### config.mk
export PLATFORM = asap7
export DESIGN_NAME = csr_rmw_ctrl
export DESIGN_NICKNAME = d
export VERILOG_FILES = /design/src/rtl/csr_rmw_ctrl.sv
export SDC_FILE = /design/constraint.sdc
export NUM_CORES = 1
export LEC_CHECK = 0
export ABC_AREA = 1
export ABC_CLOCK_PERIOD_IN_PS = 255
export BUFFER_PORTS_ARGS = -buffer_cell BUFx2_ASAP7_75t_R
export CAP_MARGIN = 20
export CORE_MARGIN = 1.5
export CORE_UTILIZATION = 45
export CORNER = BC
export DETAILED_ROUTE_END_ITERATION = 16
export GPL_TIMING_DRIVEN = 1
export PLACE_DENSITY = 0.71
export SETUP_SLACK_MARGIN = 5.0
export SLEW_MARGIN = 20
export SYNTH_ARGS = -nofsm -noshare
export SYNTH_HDL_FRONTEND = slang
export SYNTH_SLANG_ARGS = --single-unit
### constraint.sdc
# times in ps, capacitances in fF
create_clock -name clk -period 255 [get_ports clk]
set_input_delay 0 -clock clk [delete_from_list [all_inputs] [get_ports clk]]
set_output_delay 0 -clock clk [all_outputs]
set_load 2 [all_outputs]
### src/rtl/csr_rmw_ctrl.sv
// ============================================================================
// csr_rmw_ctrl : multi-cycle read-modify-write sequencer for CSRRW/S/C(I).
// Revision 1.0
// ============================================================================
`default_nettype none

module csr_rmw_ctrl #(
  parameter int XLEN    = 32,
  parameter int TIMEOUT = 16
) (
  input  logic            clk,
  input  logic            rst,
  input  logic            req_valid,
  output logic            req_ready,
  input  logic [2:0]      req_funct3,
  input  logic [11:0]     req_addr,
  input  logic [XLEN-1:0] req_rs1_val,
  input  logic [4:0]      req_zimm,
  input  logic            req_rs1_is_x0,
  input  logic            req_rd_is_x0,
  output logic            csr_rd_en,
  output logic [11:0]     csr_rd_addr,
  input  logic [XLEN-1:0] csr_rd_data,
  input  logic            csr_rd_valid,
  input  logic            csr_rd_err,
  output logic            csr_wr_en,
  output logic [11:0]     csr_wr_addr,
  output logic [XLEN-1:0] csr_wr_data,
  input  logic            csr_wr_ready,
  output logic            resp_valid,
  input  logic            resp_ready,
  output logic [XLEN-1:0] resp_rd_data,
  output logic            resp_illegal
);

  localparam int CNT_W = (TIMEOUT > 1) ? $clog2(TIMEOUT) : 1;
  localparam logic [CNT_W-1:0] CNT_LAST = CNT_W'(TIMEOUT - 1);

  localparam logic [1:0] OP_RW = 2'b01;
  localparam logic [1:0] OP_RS = 2'b10;
  localparam logic [1:0] OP_RC = 2'b11;

  typedef enum logic [1:0] {
    S_IDLE  = 2'd0,
    S_READ  = 2'd1,
    S_WRITE = 2'd2,
    S_RESP  = 2'd3
  } state_t;

  state_t            state_q, state_d;
  logic [1:0]        op_q, op_d;
  logic [11:0]       addr_q, addr_d;
  logic [XLEN-1:0]   src_q, src_d;
  logic [XLEN-1:0]   old_q, old_d;
  logic              wr_need_q, wr_need_d;
  logic              illegal_q, illegal_d;
  logic [CNT_W-1:0]  cnt_q, cnt_d;

  logic [XLEN-1:0]   w_src;
  logic              w_is_rw;
  logic              w_wr_need;
  logic              w_rd_need;
  logic              w_expired;

  assign w_src     = req_funct3[2] ? {{(XLEN-5){1'b0}}, req_zimm} : req_rs1_val;
  assign w_is_rw   = (req_funct3[1:0] == OP_RW);
  assign w_wr_need = w_is_rw || !req_rs1_is_x0;
  assign w_rd_need = !(w_is_rw && req_rd_is_x0);
  assign w_expired = (TIMEOUT != 0) && (cnt_q == CNT_LAST);

  always_ff @(posedge clk or posedge rst) begin
    if (rst) begin
      state_q   <= S_IDLE;
      op_q      <= 2'b00;
      addr_q    <= 12'h000;
      src_q     <= '0;
      old_q     <= '0;
      wr_need_q <= 1'b0;
      illegal_q <= 1'b0;
      cnt_q     <= '0;
    end else begin
      state_q   <= state_d;
      op_q      <= op_d;
      addr_q    <= addr_d;
      src_q     <= src_d;
      old_q     <= old_d;
      wr_need_q <= wr_need_d;
      illegal_q <= illegal_d;
      cnt_q     <= cnt_d;
    end
  end

  always_comb begin
    state_d   = state_q;
    op_d      = op_q;
    addr_d    = addr_q;
    src_d     = src_q;
    old_d     = old_q;
    wr_need_d = wr_need_q;
    illegal_d = illegal_q;
    cnt_d     = cnt_q;
    unique case (state_q)
      S_IDLE: begin
        if (req_valid) begin
          op_d      = req_funct3[1:0];
          addr_d    = req_addr;
          src_d     = w_src;
          wr_need_d = w_wr_need;
          old_d     = '0;
          illegal_d = 1'b0;
          cnt_d     = '0;
          // Top two address bits 11 mark a read-only CSR.
          if (req_funct3[1:0] == 2'b00 || (w_wr_need && req_addr[11:10] == 2'b11)) begin
            illegal_d = 1'b1;
            state_d   = S_RESP;
          end else if (w_rd_need) begin
            state_d = S_READ;
          end else begin
            state_d = S_WRITE;
          end
        end
      end
      S_READ: begin
        if (csr_rd_valid) begin
          cnt_d = '0;
          if (csr_rd_err) begin
            illegal_d = 1'b1;
            state_d   = S_RESP;
          end else begin
            old_d   = csr_rd_data;
            state_d = wr_need_q ? S_WRITE : S_RESP;
          end
        end else if (w_expired) begin
          illegal_d = 1'b1;
          state_d   = S_RESP;
        end else begin
          cnt_d = cnt_q + 1'b1;
        end
      end
      S_WRITE: begin
        if (csr_wr_ready) begin
          state_d = S_RESP;
        end else if (w_expired) begin
          illegal_d = 1'b1;
          old_d     = '0;
          state_d   = S_RESP;
        end else begin
          cnt_d = cnt_q + 1'b1;
        end
      end
      S_RESP: begin
        if (resp_ready) begin
          state_d = S_IDLE;
        end
      end
      default: state_d = S_IDLE;
    endcase
  end

  assign req_ready   = (state_q == S_IDLE);
  assign csr_rd_en   = (state_q == S_READ);
  assign csr_wr_en   = (state_q == S_WRITE);
  assign resp_valid  = (state_q == S_RESP);
  assign csr_rd_addr = csr_rd_en ? addr_q : 12'h000;
  assign csr_wr_addr = csr_wr_en ? addr_q : 12'h000;

  always_comb begin
    csr_wr_data = '0;
    if (csr_wr_en) begin
      case (op_q)
        OP_RS:   csr_wr_data = old_q | src_q;
        OP_RC:   csr_wr_data = old_q & ~src_q;
        default: csr_wr_data = src_q;
      endcase
    end
  end

  // old_q is forced to zero on every illegal path, so no extra masking here.
  assign resp_rd_data = resp_valid ? old_q : '0;
  assign resp_illegal = resp_valid & illegal_q;

endmodule

`default_nettype wire

==> run_results.csv, run 1 <==
group,metric,value,unit
synthesis,ys_ff_latch,86,
floorplanning,die_w,16.63,µm
cells_and_area,final_core_util,0.6598,
cts,cts.path.max_buffers,2,
floorplanning,core_area,183.7,µm²
cts,insertion_delay,48,ps
synthesis,avgSynthCellArea,0.1349,µm²
setup_path,required,255,ps
timing,finalHoldViolations,0,
cells_and_area,diodes,0,
run,max_cap_violations,0,
synthesis,ys_async_sr_fraction,1.000,
setup_path,cp_max_fo,34,
synthesis,synthDominantCellAreaShare,0.3898,
synthesis,synth_cell_type_count,27,
grt,grt_pass1_wl,3529,µm
setup_path,critPathLaunchType,"flop",
floorplanning,initial_core_util,0.4553,
grt,overflow,0,
setup_path,critPathArrivalTime,242,ps
cts,cts_root_buf,"BUFx4",
synthesis,synth.area.top_cells,"DFFASRHQNx1 39%, AO21x1 9.1%, NAND2x2 7.5%",
cells_and_area,layout.nets,1210,
pwr,p_per_area,29790,mW/mm²
cts,htree_levels,3,
timing,fin_crit_sh,0.9508,
min_path,hp-class,"in2reg",
floorplanning,io_pins,186,
pwr,power.leakage,65.33,nW
placement,io_buffer_count,185,
timing,worst-slew-pin-transition,118.2,ps
routing,dr.pass1.iters,7,
synthesis,synth_top_area_cell,"DFFASRHQNx1",
synthesis,synthCells,620,
routing,drc,0,
setup_path,crit_path_max_incr_delay,62,ps
timing,tns,0,ps
timing,slew_viol_final,0,
synthesis,synth_area,83.65,µm²
cts,cts_tree,"done",
floorplanning,die_area,276.7,µm²
timing,max_clock_freq,4125,MHz
grt,grt_pass1_vias,7005,
timing,rsz0062_at_grt,"false",
grt,grt_use_total,0.09717,
routing,via_per_inst,6.313,
placement,hpwl,1586,µm
timing,whs,1.131,ps
synthesis,netlist_top_cells_count,"87 x AO21x1, 86 x DFFASRHQNx1, 68 x INVx1",
cts,numCtsBuffers,9,
cells_and_area,syn_to_final_growth,44.92,%
pwr,vdd_drop_max,12640,µV
routing,wl,2294,µm
routing,ant_nets,0,
setup_path,critPathSlowestCell,"DFFASRHQNx1",
routing,dr.first_iter.drc_count,183,
cts,clock_sinks,86,
cells_and_area,final_layout_size_suffix_gt1_frac,0.5210,
timing,setup_viol,0,
placement,gp_congestion,0.5454,
floorplanning,row_count,50,
synthesis,ys.flop_type,"DFFASRHQNx1",
cts,path_clk_slew,18,ps
routing,wl_per_cell,1.882,µm
synthesis,synth_most_common_cell,"AO21x1",
timing,finClkSkew,3.144,ps
setup_path,rrSetupSlack,21,ps
grt,grt_max_degree,38,
setup_path,end_kind,"output port",
synthesis,yosysSeqAreaShare,0.3898,
synthesis,ys_warn_count,1,
setup_path,path_cells,"INVx4 > NOR2x1 > BUFx4f > OA211x2 > BUFx2",
routing,vias,7695,
timing,max_slew_margin,0.6307,
outcome,status,"finished, final reports clean",
timing,period_minus_slack,242.4,ps
setup_path,worstSetupPathType,"reg2out",
floorplanning,die_h,16.63,µm
==> metal layers <==
metal  track usage  up-vias  wire length, µm
M1               -     2929                -
M2          0.2104     4108              813
M3          0.1985      524             1132
M4         0.02833      134              227
M5         0.03650        0              119
M6               0        0                0
M7               0        -                0
==> cells in the final DEF (no fill, tap or decap), types with 3 or more instances in the layout <==
cell	count
INVx1	67
AND2x2	36
OA211x2	32
NOR2x2	4
AOI21x1	5
NOR2x1	66
DFFASRHQNx1	86
TIEHIx1	86
AND3x1	60
OR2x2	3
NAND2x2	43
BUFx2	424
NAND3x1	36
BUFx6f	5
NAND2x1	24
BUFx3	16
AO21x1	87
OAI22x1	4
BUFx4	9
OAI21x1	12
==> area by class of cell <==
type	instances	area, µm²
multi-input cells	417	43.74
fillers	967	62.49
repair buffers	446	33.52
flip-flops and latches	86	32.60
well taps	100	2.916
tie cells	86	3.762
inverters	71	3.208
clock inverters	1	0.07290
clock buffers	12	1.400
==> path summary, 6_finish.rpt <==
| path | startpoint | endpoint | depth (start not counted) |
|---|---|---|---|
| max | state_q[0]$_DFFE_PP0P_ | csr_wr_data[30] | 5 |
| min | csr_rd_valid | state_q[1]$_DFFE_PP0P_ | 6 |
| max reg2reg | cnt_q[0]$_DFFE_PP0P_ | old_q[24]$_DFFE_PP0P_ | 6 |
| min reg2reg | cnt_q[2]$_DFFE_PP0P_ | cnt_q[2]$_DFFE_PP0P_ | 1 |
| max in group asynchronous | rst | src_q[9]$_DFFE_PP0P_ | 6 |
| min in group asynchronous | rst | old_q[26]$_DFFE_PP0P_ | 5 |
==> metrics by stage <==
stage	setup WS, ps	power (mW)	instance area (µm²)	instances
after floorplan	49.87	2.820	87.36	705
after global placement	24.33	3.117	102.3	967
after detailed placement	22.42	3.137	102.3	967
after CTS	9.935	3.590	118.2	1178
after global routing	5.193	3.735	121.2	1219
final	12.55	3.611	121.2	1219
==> timing repair <==
action,4_1_cts,5_1_grt
gates resized for setup,0,1
setup buffers,1,0
pin swaps,0,0
endpoints found under the setup margin,32,29
hold endpoints to repair,115,27
hold buffers,197,41
==> power by group <==
group          internal (mW)  total [mW]  switching, mW
combinational          0.978        2.33           1.35
sequential             0.804       0.980          0.177
clock                  0.135       0.304          0.168
total                   1.92        3.61           1.69
==> cells by family after synthesis <==
kind of cell           count (synthesis)  share of synthesized area
buffers and inverters                116                    0.08750
AND/OR/NAND/NOR                      274                     0.3518
AO/OA/AOI/OAI                        143                     0.1705
flip-flops                            86                     0.3898
other                                  1                  0.0005229
==> critical path, delay by kind of cell, from the launching register on <==
| family | cells | cell delay [ps] |
|---|---|---|
| and+or+nand+nor | 1 | 17 |
| AOI/OAI and AO/OA | 1 | 39 |
| DFF | 1 | 62 |
| buffers and inverters | 3 | 67 |
==> sequential cells by signal (all words and copies together), names as in the netlist <==
name       cells
old_q         32
src_q         32
addr_q        12
cnt_q          4
op_q           2
state_q        2
illegal_q      1
wr_need_q      1
No activity file was read; power rests on OpenSTA's default activity.
==> inputs of run 2 (changes only) <==
- ABC_CLOCK_PERIOD_IN_PS: 255 -> 240
- GPL_TIMING_DRIVEN: 1 -> default
- clock period: 255 -> 240 ps (I/O delays scaled with it)
==> run_results.csv, run 2 (synthesis gave the netlist of run 1 again) <==
group,metric,value,unit
outcome,status,"finished, final reports clean",
pwr,p_switching,1.848,mW
timing,finClkSkew,3.645,ps
routing,m3_length,1161,µm
cells_and_area,reg_top3,"old_q (32), src_q (32), addr_q (12)",
min_path,min_to,"state_q[1]$_DFFE_PP0P_",
cts,cts.path.max_buffers,2,
floorplanning,die_w,16.63,µm
floorplanning,die_h,16.63,µm
cells_and_area,layout.nets,1224,
cts,insertion_delay,49,ps
timing,fin_crit_sh,0.9278,
pwr,p_total,3.929,mW
cts,cts_tree,"done",
routing,via_per_inst,6.173,
min_path,min_path_cells,6,
routing,wl,2319,µm
routing,vias,7630,
cells_and_area,seq_area,32.60,µm²
pwr,vdd_drop_max,10450,µV
timing,setup_viol,0,
timing,max_clock_freq,4491,MHz
cells_and_area,n_fill_cell,967,
setup_path,rrSetupSlack,23,ps
setup_path,end_kind,"output port",
routing,dr.first_iter.drc_count,257,
timing,tns,0,ps
grt,grt_pass1_vias,7102,
routing,wl_per_cell,1.876,µm
timing,period_minus_slack,222.7,ps
setup_path,required,240,ps
cells_and_area,syn_to_final_growth,46.78,%
cells_and_area,final_layout_size_suffix_gt1_frac,0.5299,
grt,overflow,0,
setup_path,cp_max_fo,18,
routing,wl_m4,236,µm
setup_path,rr_startpoint,"state_q[1]$_DFFE_PP0P_",
grt,grt_pass1_wl,3583,µm
pwr,pwr-share-comb,0.653,
cts,cts_root_buf,"BUFx4",
timing,finalHoldViolations,0,
grt,m4_usage,0.02652,
cts,htree_levels,3,
setup_path,critPathLaunchType,"flop",
routing,drc,0,
grt,grt_max_degree,43,
grt,grt_use_m3,0.2055,
pwr,p_sw_frac,0.4703,
floorplanning,row_count,50,
placement,hpwl,1588,µm
cells_and_area,diodes,0,
pwr,p_seq_frac,0.261,
placement,io_buffer_count,185,
cts,numCtsBuffers,9,
placement,gp_congestion,0.5433,
cells_and_area,final_cell_mix,"425 x BUFx2, 87 x AO21x1, 86 x DFFASRHQNx1, 86 x TIEHIx1, 66 x INVx1",
floorplanning,die_area,276.7,µm²
pwr,p_per_area,32000,mW/mm²
cells_and_area,multi_input_area,43.80,µm²
cts,clock_sinks,86,
pwr,power.leakage,66.76,nW
grt,use_m2,0.2162,
cells_and_area,layout_commonest_cell,"BUFx2",
setup_path,reg2reg_depth,9,
grt,top_usage_layer,"M2",
floorplanning,initial_core_util,0.4553,
grt,grt_use_total,0.09904,
setup_path,timing.rr.end,"old_q[4]$_DFFE_PP0P_",
pwr,clkPwrFrac,0.087,
setup_path,worstSetupPathType,"reg2out",
timing,slew_viol_final,0,
floorplanning,io_pins,186,
timing,rsz0062_at_grt,"false",
timing,max_slew_margin,0.7196,
min_path,hold_start,"req_rd_is_x0",
run,max_cap_violations,0,
routing,wl_m2,816,µm
routing,ant_nets,0,
min_path,hp-class,"in2reg",
setup_path,critPathArrivalTime,223,ps
pwr,p_int,2.081,mW
timing,worst-slew-pin-transition,89.74,ps
routing,dr.pass1.iters,4,
cts,path_clk_slew,20,ps
cells_and_area,final_core_util,0.6683,
floorplanning,core_area,183.7,µm²
## run 2: worst max-delay path by stage
| stage | depth (start not counted) | to | start |
|---|---|---|---|
| after floorplan | 9 | old_q[10]$_DFFE_PP0P_ | state_q[1]$_DFFE_PP0P_ |
| after global placement | 7 | old_q[6]$_DFFE_PP0P_ | state_q[1]$_DFFE_PP0P_ |
| after detailed placement | 7 | old_q[7]$_DFFE_PP0P_ | state_q[1]$_DFFE_PP0P_ |
| after CTS | 6 | resp_rd_data[4] | state_q[1]$_DFFE_PP0P_ |
| after global routing | 6 | csr_wr_data[31] | state_q[1]$_DFFE_PP0P_ |
| final | 6 | csr_wr_data[31] | state_q[1]$_DFFE_PP0P_ |
## run 2: final cells by class
| class | instances | area share |
|---|---|---|
| Sequential cell | 86 | 0.2655 |
| Clock inverter | 6 | 0.004275 |
| Timing Repair Buffer | 460 | 0.2835 |
| Inverter | 71 | 0.02624 |
| Tap cell | 100 | 0.02375 |
| Clock buffer | 10 | 0.009381 |
| Multi-Input combinational cell | 417 | 0.3567 |
| Tie cell | 86 | 0.03064 |
## run 2: per-stage QoR
stage | setup WS (ps) | area [µm²] | instances | hold slack [ps]
3_5_place_dp | 22.93 | 102.8 | 975 | 15.00
3_3_place_gp | 25.44 | 102.8 | 975 | 14.88
6_report | 17.33 | 122.8 | 1236 | 0.6590
5_1_grt | 7.799 | 122.8 | 1236 | 0.5152
4_1_cts | 10.23 | 119.4 | 1192 | -20.01
2_1_floorplan | 34.87 | 87.36 | 705 | 2.921
## run 2: layer usage
metal  vias to the layer above  part of all wire
M5                           0             0.045
M2                        4040              0.35
M4                         122              0.10
M7                           -                 0
M6                           0                 0
M3                         508              0.50
M1                        2960                 -
## run 2: repair_timing
| action | CTS | global route |
|---|---|---|
| endpoints found under the setup margin | 37 | 47 |
| pin swaps | 0 | 2 |
| cloned | 1 | 0 |
| hold endpoints to repair | 103 | 27 |
| setup buffers | 0 | 4 |
| hold buffers | 200 | 40 |
| gates resized for setup | 10 | 2 |
## run 2: power by group through the flow
stage	combinational, mW	clock [mW]	sequential [mW]
after floorplan	1.97	0	1.02
final	2.56	0.341	1.02
after CTS	2.51	0.344	1.03
after detailed placement	2.32	0	1.05
after global placement	2.30	0	1.04
after global routing	2.68	0.359	1.04
## run 2: worst max-delay path: stages (launching register included)
cell and delay (ps):
DFFASRHQNx1 48, BUFx6f 18, BUFx6f 17, NOR2x2 15, BUFx6f 20, OA211x2 31, BUFx2 17
